[config.mk]
export PLATFORM = asap7
export DESIGN_NAME = seven_seg_rx
export DESIGN_NICKNAME = d
export VERILOG_FILES = /design/src/rtl/seg_pkg.sv /design/src/rtl/seven_seg_decode.sv /design/src/rtl/seven_seg_rx.sv
export SDC_FILE = /design/constraint.sdc
export NUM_CORES = 1
export LEC_CHECK = 0
export BUFFER_PORTS_ARGS = -buffer_cell BUFx2_ASAP7_75t_R
export CORE_MARGIN = 1
export CORE_UTILIZATION = 60
export CORNER = BC
export DETAILED_ROUTE_END_ITERATION = 6
export PLACE_DENSITY = 0.82
export SYNTH_ARGS = -nofsm -noshare
export SYNTH_HDL_FRONTEND = slang
export SYNTH_HIERARCHICAL = 1
export SYNTH_MINIMUM_KEEP_SIZE = 0
export SYNTH_SLANG_ARGS = --single-unit
[constraint.sdc]
# times in ps, capacitances in fF
create_clock -name clk_in -period 530 [get_ports clk_in]
set_input_delay 79.5 -clock clk_in [delete_from_list [all_inputs] [get_ports clk_in]]
set_output_delay 79.5 -clock clk_in [all_outputs]
set_load 5 [all_outputs]
[src/rtl/seg_pkg.sv]
// Shared constants for the 7-segment loopback receiver: segment patterns and FSM states.
package seg_pkg;

  // Positive-logic segment patterns, bit0=a .. bit6=g; entry i decodes to nibble i.
  localparam logic [15:0][6:0] SEG_HEX = {
    7'h71, 7'h79, 7'h5E, 7'h39, 7'h7C, 7'h77, 7'h6F, 7'h7F,
    7'h07, 7'h7D, 7'h6D, 7'h66, 7'h4F, 7'h5B, 7'h06, 7'h3F
  };
  localparam logic [6:0] SEG_BLANK = 7'h00;

  typedef enum logic {SEEK = 1'b0, COLLECT = 1'b1} rx_state_t;

endpackage

[src/rtl/seven_seg_decode.sv]
// Combinational reverse lookup of a positive-logic segment pattern to a hex nibble.
module seven_seg_decode
  import seg_pkg::*;
(
  input  logic [6:0] seg_in,
  output logic [3:0] nibble_out,
  output logic       blank_out,
  output logic       bad_out
);

  always_comb begin
    nibble_out = '0;
    blank_out  = (seg_in == SEG_BLANK);
    bad_out    = !blank_out;
    for (int i = 0; i < 16; i++) begin
      if (seg_in == SEG_HEX[i]) begin
        nibble_out = 4'(i);
        bad_out    = 1'b0;
      end
    end
  end

endmodule

[src/rtl/seven_seg_rx.sv]
// Loopback monitor for the multiplexed 7-segment bus: samples settled digits, decodes them
// and publishes a complete frame once every digit has been seen since the last digit-0 capture.
module seven_seg_rx
  import seg_pkg::*;
#(
  parameter int NUM_DIGITS     = 8,
  parameter int SETTLE_CYCLES  = 16,
  parameter int TIMEOUT_CYCLES = 2**20
) (
  input  logic                    clk_in,
  input  logic                    rst_in,
  input  logic [6:0]              cat_in,
  input  logic [NUM_DIGITS-1:0]   an_in,
  output logic [4*NUM_DIGITS-1:0] val_out,
  output logic [NUM_DIGITS-1:0]   blank_out,
  output logic [NUM_DIGITS-1:0]   bad_out,
  output logic                    valid_out,
  output logic                    an_err_out,
  output logic                    timeout_out
);

  localparam int W  = NUM_DIGITS + 7;
  localparam int SW = $clog2(SETTLE_CYCLES + 1);
  localparam int TW = (TIMEOUT_CYCLES > 2) ? $clog2(TIMEOUT_CYCLES) : 1;
  localparam int KW = (NUM_DIGITS > 1) ? $clog2(NUM_DIGITS) : 1;

  logic [W-1:0]                  s1_q, s1_d, s2_q, s2_d, prev_q, prev_d;
  logic [SW-1:0]                 set_q, set_d;
  logic [TW-1:0]                 tmo_q, tmo_d;
  rx_state_t                     st_q, st_d;
  logic [NUM_DIGITS-1:0]         mask_q, mask_d;
  logic [NUM_DIGITS-1:0][3:0]    sh_val_q, sh_val_d, val_q, val_d;
  logic [NUM_DIGITS-1:0]         sh_blank_q, sh_blank_d, blank_q, blank_d;
  logic [NUM_DIGITS-1:0]         sh_bad_q, sh_bad_d, bad_q, bad_d;
  logic                          done_q, done_d, valid_q, valid_d;
  logic                          an_err_q, an_err_d, tmo_p_q, tmo_p_d;

  logic [NUM_DIGITS-1:0] an_act;
  logic [KW-1:0]         k;
  logic                  stable, sample, cap, wr;
  logic [3:0]            dec_nib;
  logic                  dec_blank, dec_bad;

  seven_seg_decode u_dec (
    .seg_in     (~s2_q[6:0]),
    .nibble_out (dec_nib),
    .blank_out  (dec_blank),
    .bad_out    (dec_bad)
  );

  always_comb begin
    s1_d   = {an_in, cat_in};
    s2_d   = s1_q;
    prev_d = s2_q;
    stable = (s2_q == prev_q);
    // Saturate one past the fire point so a long dwell fires exactly once.
    set_d  = !stable ? '0 : (set_q == SW'(SETTLE_CYCLES)) ? set_q : set_q + 1'b1;
    sample = stable && (set_q == SW'(SETTLE_CYCLES - 1));
    an_act = ~s2_q[W-1:7];
    cap    = sample && $onehot(an_act);
    an_err_d = sample && (an_act != '0) && !$onehot(an_act);
    k = '0;
    for (int i = 0; i < NUM_DIGITS; i++) if (an_act[i]) k = KW'(i);

    st_d       = st_q;
    mask_d     = mask_q;
    sh_val_d   = sh_val_q;
    sh_blank_d = sh_blank_q;
    sh_bad_d   = sh_bad_q;
    tmo_d      = '0;
    tmo_p_d    = 1'b0;
    done_d     = 1'b0;
    wr         = 1'b0;
    valid_d    = done_q;
    val_d      = done_q ? sh_val_q   : val_q;
    blank_d    = done_q ? sh_blank_q : blank_q;
    bad_d      = done_q ? sh_bad_q   : bad_q;

    case (st_q)
      SEEK: if (cap && k == '0) begin
        wr     = 1'b1;
        mask_d = '0;
        st_d   = COLLECT;
      end
      COLLECT: begin
        if (cap) wr = 1'b1;
        else if (tmo_q == TW'(TIMEOUT_CYCLES - 1)) begin
          mask_d  = '0;
          tmo_p_d = 1'b1;
          st_d    = SEEK;
        end else tmo_d = tmo_q + 1'b1;
      end
      default: st_d = SEEK;
    endcase

    if (wr) begin
      mask_d[k]     = 1'b1;
      sh_val_d[k]   = dec_nib;
      sh_blank_d[k] = dec_blank;
      sh_bad_d[k]   = dec_bad;
      if (&mask_d) begin
        done_d = 1'b1;
        mask_d = '0;
        st_d   = SEEK;
      end
    end
  end

  always_ff @(posedge clk_in or posedge rst_in) begin
    if (rst_in) begin
      s1_q <= '0;  s2_q <= '0;  prev_q <= '0;
      set_q <= '0; tmo_q <= '0; st_q <= SEEK; mask_q <= '0;
      sh_val_q <= '0; sh_blank_q <= '0; sh_bad_q <= '0;
      val_q <= '0; blank_q <= '0; bad_q <= '0;
      done_q <= 1'b0; valid_q <= 1'b0; an_err_q <= 1'b0; tmo_p_q <= 1'b0;
    end else begin
      s1_q <= s1_d;  s2_q <= s2_d;  prev_q <= prev_d;
      set_q <= set_d; tmo_q <= tmo_d; st_q <= st_d; mask_q <= mask_d;
      sh_val_q <= sh_val_d; sh_blank_q <= sh_blank_d; sh_bad_q <= sh_bad_d;
      val_q <= val_d; blank_q <= blank_d; bad_q <= bad_d;
      done_q <= done_d; valid_q <= valid_d; an_err_q <= an_err_d; tmo_p_q <= tmo_p_d;
    end
  end

  assign val_out     = val_q;
  assign blank_out   = blank_q;
  assign bad_out     = bad_q;
  assign valid_out   = valid_q;
  assign an_err_out  = an_err_q;
  assign timeout_out = tmo_p_q;

endmodule

==> results of run 1 <==
synthesized netlist by cell type (all sizes together):
master and number:
AND4 13, AND5 5, XOR2 3, TIEHI 1, OA211 2, AO21 12, AO221 2, OA21 107
NOR3 1, OAI21 13, BUF 37, OR5 9, NAND2 118, OR4 11, AO22 4, AOI22 1
OA31 1, FA 1, DFFASRHQN 179, XNOR2 16, AO32 2, INV 102, AND3 29, OR3 17
AOI211 1, OR2 15, AOI21 2, AND2 12, NOR2 6
area by class of cell:
class / instances / area, um2
clock buffer: 25 / 5.06
clock inverter: 7 / 0.860
fill: 944 / 55.6
inverter: 102 / 4.51
multi-input combinational: 403 / 40.5
sequential: 179 / 67.9
tap: 102 / 2.97
tie: 179 / 7.83
timing repair buffer: 70 / 5.21
registers in the layout, summed over array words and instances, names as in the netlist:
register,cells
an_err_out,1
set_q,5
timeout_out,1
tmo_q,20
sh_blank_q,8
st_q,1
mask_q,8
s1_q,15
sh_bad_q,8
sh_val_q,32
prev_d,15
valid_out,1
val_out,32
blank_out,8
bad_out,8
done_q,1
prev_q,15
kinds of logic (layout without fill, tap and decap cells):
family / after synthesis / after routing / synth area share, %
simple gates: 236 / 236 / 18.7
flops: 179 / 179 / 58.6
compound gates: 147 / 147 / 13.4
buf+inv: 139 / 204 / 6.37
xor+xnor: 19 / 19 / 2.63
fa+ha+maj: 1 / 1 / 0.176
other cells: 1 / 179 / 0.0378
power breakdown:
part	internal, mW	switching, mW	total, mW	leakage (nW)
sequential	0.312	0.00823	0.320	18.6
clock	0.275	0.191	0.466	5.31
combinational	0.0161	0.0341	0.0503	41.2
total	0.603	0.234	0.837	65.1
routing by layer:
| layer | vias up | part of all wire (%) | global-route usage [%] |
|---|---|---|---|
| M1 | 2617 | - | - |
| M6 | 0 | 0 | 0 |
| M5 | 0 | 2.4 | 2.44 |
| M4 | 49 | 9.0 | 2.76 |
| M2 | 3910 | 37 | 22.4 |
| M7 | - | 0 | 0 |
| M3 | 351 | 52 | 18.6 |
per-stage QoR:
stage | power, mW | hold slack [ps]
2_1_floorplan | 0.372 | 30.8
6_report | 0.837 | 13.7
3_3_place_gp | 0.377 | 30.9
4_1_cts | 0.841 | 12.3
5_1_grt | 0.860 | 10.0
3_5_place_dp | 0.377 | 31.2
critical path, stage by stage (launching register included):
cell	delay (ps)
DFFASRHQNx1	59
FAx1	50
INVx1	14
OR5x1	34
AO21x1	19
AND2x2	22
OR4x1	37
OR3x1	57
AO22x2	42
NOR2x1	10
worst paths after layout:
path                       startpoint          end  slack, ps  depth (start not counted)
setup / recovery           prev_d[10]       done_q        166                          9
hold reg to reg              s1_q[13]   prev_d[13]         30                          1
hold / removal              cat_in[2]      s1_q[2]         14                          1
max in group asynchronous      rst_in  val_out[18]        387                          3
min in group asynchronous      rst_in     s1_q[12]         32                          2
setup reg to reg           prev_d[10]       done_q        166                          9
layout by cell type (no fill, tap or decap), types with 5 or more instances in the layout:
master	instances
BUFx12	5
NAND2x1	118
AO21x1	12
OR4x1	10
BUFx2	67
NOR2x1	5
XNOR2x2	16
DFFASRHQNx1	179
OAI21x1	13
OA21x2	107
AND5x1	5
TIEHIx1	179
AND4x1	13
AND2x2	10
OR5x1	9
AND3x1	29
BUFx10	16
INVx1	100
OR3x1	16
OR2x2	15
==> flow_summary.yaml, run 1 <==
floorplanning:
  dieArea_um2: 252
  coreArea_um2: 190
  num_rows: 51
  chipHeight_um: 15.9
  io_pins: 68
  dieWidth_um: 15.9
  start_util_pct: 60.8
layout:
  drive_gt1_share_pct: 27.4
  areaGrowthSynthToFinish_pct: 16.4
  final_util_pct: 70.8
  design_area_um2: 135
  fin_cells: 1067
  antenna_cells: 0
  nets: 970
flow_run:
  drv_cap: 0
global_route:
  grt_max_degree: 70
  grt_pass1_vias: 6321
  overflow: 0
  grt_use_total_pct: 9.34
  grt_pass1_wl_mm: 3.03
synth:
  synth_top_area_cell: "DFFASRHQNx1"
  synth.distinct_cells: 36
  yosys-top-cells-area: "DFFASRHQNx1, OA21x2, NAND2x1"
  synth-seq-cells: 179
  seq_area_frac_synth_pct: 58.6
  syn_inst: 722
  synth_area_per_cell_um2: 0.160
  yosys_warnings: 33
  synth.top_cell.area_share_pct: 58.6
  synth_area_um2: 116
sta:
  fin_ws_ps: 166
  period_minus_slack_ps: 364
  finClkSkew_ps: 4.62
  setup-tns-final_ps: 0
  setup_viol: 0
  tightest_slew_ps: 166
  hold_viol: 0
  period_share_pct: 68.6
  grt_setup_unrepaired: "false"
  max_slew_margin_pct: 48.0
  timing.fmax_mhz: 2750
  slew_violations: 0
placed_design:
  gp_congestion: 0.537
  dpl.hpwl_mm: 1.30
  dp_cells: 1035
  io_buffers: 67
  detailed_place.area_um2: 129
  dp_slack_ps: 173
drt:
  dr.pass1.iters: 3
  num_vias: 6927
  wl_per_cell_um: 1.71
  drt-total-wl_mm: 1.83
  detail-route-antenna-nets: 0
  dr_wl_m4_um: 164
  drc_errors: 0
  m2_length_um: 673
  vias_per_cell: 6.49
  route.m3.wl_um: 942
  drt_iter0_drc: 285
cts:
  clk_latency_ps: 63
  path_clk_slew_ps: 15
  cts_resized: 0
  clockBufferDepth: 2
  cts.sinks: 179
  cts_tree: "built"
  htreeDepth: 4
  numCtsBuffers: 17
  post_cts.repair.setup_buffers: 0
  cts_hold_buf: 0
  root_buffer: "BUFx4"
worst_setup_path:
  start_kind: "register"
  arrival_ps: 411
  cp.required_ps: 577
  path_max_fanout: 14
  end_kind: "register"
  worst-setup-path-type: "reg -> reg"
status:
  status: "completed"
power_and_ir_drop:
  power_density_mw_per_mm2: 6210
  ir_drop_v: 0.00259
  p_leak_nw: 65.1
worst_hold_path:
  min_path_type: "in -> reg"
Note: power is estimated with default switching activity, not from simulation.
==> inputs of run 2 (changes only) <==
==> constraint.sdc (replaced) <==
# times in ps, capacitances in fF
create_clock -name clk_in -period 380 [get_ports clk_in]
set_input_delay 57 -clock clk_in [delete_from_list [all_inputs] [get_ports clk_in]]
set_output_delay 57 -clock clk_in [all_outputs]
set_load 5 [all_outputs]
==> run 2 against run 1 <==
  * Critical path depth is the same
  * Sequential power up 38%
  * Setup slack worse by 140 ps
  * Final cell count increased by 3.5%
  * Via count is 4.2% higher
  * Worst hold slack got worse by 11 ps
  * Global-route usage grew 0.14 points
  * Clock skew is 1.6 ps higher
  * Critical endpoint is now sh_val_q[19]
  * Largest cell class unchanged
  * Largest power group unchanged
==> flow_summary.yaml, run 2 (same netlist as run 1, synthesis figures left out) <==
sta:
  tightest_slew_ps: 280
  setup_viol: 0
  period_minus_slack_ps: 354
  period_share_pct: 93.2
  fin_ws_ps: 25.9
  slew_violations: 0
  finClkSkew_ps: 6.18
  timing.fmax_mhz: 2820
  grt_setup_unrepaired: "false"
  max_slew_margin_pct: 12.4
  setup-tns-final_ps: 0
  hold_viol: 0
power_and_ir_drop:
  p_leak_nw: 66.9
  ir_drop_v: 0.00424
  power_density_mw_per_mm2: 8210
cts:
  cts.sinks: 179
  cts_tree: "built"
  numCtsBuffers: 17
  clockBufferDepth: 2
  clk_latency_ps: 64
  root_buffer: "BUFx4"
  path_clk_slew_ps: 14
  htreeDepth: 4
global_route:
  grt_pass1_wl_mm: 3.09
  overflow: 0
  grt_pass1_vias: 6555
  grt_use_total_pct: 9.48
  grt_max_degree: 109
layout:
  fin_cells: 1104
  antenna_cells: 0
  nets: 1007
  drive_gt1_share_pct: 30.0
  final_cell_mix: "DFFASRHQNx1, TIEHIx1, NAND2x1"
  areaGrowthSynthToFinish_pct: 18.3
placed_design:
  dp_slack_ps: 36.0
  io_buffers: 67
  dpl.hpwl_mm: 1.32
  dp_cells: 1050
  gp_congestion: 0.526
floorplanning:
  coreArea_um2: 190
  start_util_pct: 60.8
  num_rows: 51
  io_pins: 68
  dieArea_um2: 252
  chipHeight_um: 15.9
  dieWidth_um: 15.9
drt:
  num_vias: 7219
  drt-total-wl_mm: 1.88
  dr.pass1.iters: 4
  vias_per_cell: 6.54
  route.m3.wl_mm: 1.00
  dr_wl_m4_um: 175
  drc_errors: 0
  drt_iter0_drc: 272
  m2_length_um: 663
  detail-route-antenna-nets: 0
  wl_per_cell_um: 1.70
worst_setup_path:
  end_kind: "register"
  worst-setup-path-type: "reg -> reg"
  cp.required_ps: 428
  arrival_ps: 402
  start_kind: "register"
  path_max_fanout: 13
status:
  status: "completed"
flow_run:
  drv_cap: 0
worst_hold_path:
  min_path_type: "in -> reg"
[run 2: changes by cell type in the layout (fill, tap and decap cells not counted)]
cell and change:
INVx3 -3, BUFx3 +15, BUFx8 +1, CKINVDCx5p33 -1, INVx4 +2, BUFx2 +27, BUFx12 -4
[run 2: report_power, final]
| group | internal (mW) | switching [mW] |
|---|---|---|
| Combinational | 0.0285 | 0.0545 |
| Sequential | 0.435 | 0.00717 |
| Clock | 0.339 | 0.260 |
| Total | 0.802 | 0.322 |
[run 2: worst max-delay path: stages (launching register included)]
cell and delay (ps):
DFFASRHQNx1 59, FAx1 52, INVx1 13, OR5x1 33, AO21x1 19, AND2x2 22
OR4x1 36, OR4x1 63, NAND2x1 19, OA21x2 18
[run 2: final timing paths]
kind	from	endpoint	slack, ps	cells past startpoint
min in group asynchronous	rst_in	prev_d[5]	7	2
hold reg to reg	s1_q[14]	prev_d[14]	29	1
max in group asynchronous	rst_in	val_out[28]	280	2
hold / removal	an_in[1]	s1_q[8]	2	2
setup / recovery	prev_d[10]	sh_val_q[19]	26	9
setup reg to reg	prev_d[10]	sh_val_q[19]	26	9
[run 2: layout make-up]
| type | instances | area (um2) |
|---|---|---|
| timing repair buffer | 107 | 8.12 |
| fill | 950 | 53.4 |
| sequential | 179 | 67.9 |
| multi-input combinational | 403 | 40.5 |
| tie | 179 | 7.83 |
| clock buffer | 27 | 4.67 |
| tap | 102 | 2.97 |
| inverter | 102 | 4.52 |
| clock inverter | 5 | 0.481 |
[run 2: repair_timing]
item                      CTS  global route
setup buffers               0             0
hold endpoints to repair   15             7
gates resized for setup     0             0
hold buffers               15             7
[run 2: per-stage QoR]
stage | utilization [%] | power, mW | hold WS (ps) | cell area, um2
2_1_floorplan | - | 0.518 | 30.8 | 124
3_3_place_gp | 68.4 | 0.528 | 30.9 | 130
3_5_place_dp | 68.4 | 0.529 | 31.1 | 130
4_1_cts | 71.7 | 1.12 | 2.45 | 136
5_1_grt | 71.9 | 1.15 | 0.0457 | 137
6_report | 71.9 | 1.12 | 2.27 | 137
[run 2: per-layer routing]
| metal | up-vias | track usage [%] | part of all wire [%] |
|---|---|---|---|
| M6 | 0 | 0 | 0 |
| M4 | 42 | 2.85 | 9.3 |
| M7 | - | 0 | 0 |
| M2 | 4097 | 21.9 | 35 |
| M1 | 2691 | - | - |
| M3 | 389 | 19.8 | 53 |
| M5 | 0 | 2.19 | 2.1 |
==> inputs of run 3 (changes only) <==
--- a/config.mk
+++ b/config.mk
@@ -7,10 +7,11 @@
 export LEC_CHECK = 0
 export BUFFER_PORTS_ARGS = -buffer_cell BUFx2_ASAP7_75t_R
 export CORE_MARGIN = 1
-export CORE_UTILIZATION = 60
+export CORE_UTILIZATION = 62
 export CORNER = BC
+export CTS_BUF_LIST = BUFx8_ASAP7_75t_R
 export DETAILED_ROUTE_END_ITERATION = 6
-export PLACE_DENSITY = 0.82
+export PLACE_DENSITY = 0.85
 export SYNTH_ARGS = -nofsm -noshare
 export SYNTH_HDL_FRONTEND = slang
 export SYNTH_HIERARCHICAL = 1
==> run 3 against run 2 <==
  * Sequential cell count did not move
  * Final cell count fell by 2.4%
  * First-iteration DRC count fell by 9.9%
  * Total power fell by 8.2%
  * Setup slack improved by 3.0 ps
  * Clock power fell by 15%
  * Wire length fell by 1.3%
  * Sequential share of layout area rose by 0.79 points
  * Sequential power barely moved
  * Core utilization rose by 1.4 points
  * Worst hold slack improved by 2.2 ps
  * Count of clock-buffer cells in the layout fell by 7
==> flow_summary.yaml, run 3 (same netlist as run 1, synthesis figures left out) <==
layout:
  nets: 984
  design_area_um2: 135
  fin_cells: 1078
  drive_gt1_share_pct: 28.3
  antenna_cells: 0
  final_util_pct: 73.4
  areaGrowthSynthToFinish_pct: 16.4
  final_cell_mix: "DFFASRHQNx1, TIEHIx1, NAND2x1"
floorplanning:
  dieArea_um2: 245
  coreArea_um2: 184
  chipHeight_um: 15.7
  num_rows: 50
  io_pins: 68
  start_util_pct: 63.0
  dieWidth_um: 15.7
sta:
  fin_hold_ws_ps: 4.42
  setup_viol: 0
  tightest_slew_ps: 158
  max_slew_margin_pct: 50.5
  finClkSkew_ps: 4.41
  hold_viol: 0
  timing.fmax_mhz: 2850
  slew_violations: 0
  grt_setup_unrepaired: "false"
  period_share_pct: 92.4
  fin_ws_ps: 29.0
  setup-tns-final_ps: 0
  period_minus_slack_ps: 351
global_route:
  overflow: 0
  grt_use_total_pct: 9.61
  grt_pass1_vias: 6529
  grt_max_degree: 69
  grt_pass1_wl_mm: 3.08
power_and_ir_drop:
  power_density_mw_per_mm2: 7660
  ir_drop_v: 0.00386
  power_mw: 1.03
  p_leak_nw: 65.0
placed_design:
  gp_congestion: 0.531
  dpl.hpwl_mm: 1.32
  detailed_place.area_um2: 130
  dp_slack_ps: 36.8
  dp_cells: 1047
  io_buffers: 67
cts:
  path_clk_slew_ps: 17
  cts_resized: 0
  clk_latency_ps: 50
  cts_hold_buf: 0
  clockBufferDepth: 2
  cts.sinks: 179
  post_cts.repair.setup_buffers: 0
  root_buffer: "BUFx8"
  cts_tree: "built"
  numCtsBuffers: 17
  htreeDepth: 4
drt:
  m2_length_um: 641
  num_vias: 7123
  wl_per_cell_um: 1.72
  vias_per_cell: 6.61
  dr_wl_m4_um: 188
  drc_errors: 0
  dr.pass1.iters: 3
  drt-total-wl_mm: 1.86
  detail-route-antenna-nets: 0
  route.m3.wl_um: 983
  drt_iter0_drc: 245
worst_setup_path:
  cp.required_ps: 414
  path_max_fanout: 13
  arrival_ps: 385
  slowest_delay_ps: 62
  start_kind: "register"
  cp_common_cell: "OR4x1"
  slowest_stage: "OR4x1"
  end_kind: "register"
  cp_cell_sequence: "FAx1 -> INVx1 -> OR5x1 -> AO21x1 -> AND2x2 -> OR4x1 -> OR4x1 -> NAND2x1 -> OA21x2"
  worst-setup-path-type: "reg -> reg"
status:
  status: "completed"
worst_hold_path:
  min_path_type: "in -> reg"
flow_run:
  drv_cap: 0
==> run 3: cell types whose count changed in the layout (fill, tap and decap cells not counted), moves of 2 or more <==
cell and change:
BUFx6f +2, BUFx2 -27, BUFx8 +16, BUFx10 -16, INVx3 +6, BUFx3 -3
==> run 3: final timing paths <==
| check | startpoint | endpoint | slack (ps) | depth (start not counted) |
|---|---|---|---|---|
| max | prev_d[10] | sh_blank_q[4] | 29 | 9 |
| min | cat_in[1] | s1_q[1] | 4 | 1 |
| max reg2reg | prev_d[10] | sh_blank_q[4] | 29 | 9 |
| min reg2reg | s1_q[4] | prev_d[4] | 29 | 1 |
| max in group asynchronous | rst_in | bad_out[6] | 239 | 3 |
| min in group asynchronous | rst_in | set_q[2] | 39 | 2 |
==> run 3: layout make-up <==
class / instances / area, um2
well taps: 100 / 2.92
flip-flops and latches: 179 / 67.9
fillers: 926 / 48.9
clock buffers: 20 / 3.50
multi-input cells: 403 / 40.5
repair buffers: 84 / 6.55
inverters: 102 / 4.51
tie cells: 179 / 7.83
clock inverters: 11 / 1.15
==> run 3: worst max-delay path, delay by kind of cell, from the launching register on <==
family                     cells  cell delay [ps]
AOI/OAI and AO/OA              2               37
adders and majority gates      1               50
buffers and inverters          1               14
DFF                            1               59
and+or+nand+nor                5              172
==> run 3: power breakdown <==
part	switching [mW]	total [mW]	internal, mW
sequential	0.00676	0.441	0.435
combinational	0.0535	0.0785	0.0249
clock	0.258	0.512	0.254
total	0.318	1.03	0.714
==> run 3: layer usage <==
metal	up-vias	track usage [%]	share of wire, %
M7	-	0	0
M6	0	0	0
M5	0	2.63	2.4
M4	50	2.82	10
M3	439	19.9	53
M2	3990	21.8	35
M1	2644	-	-
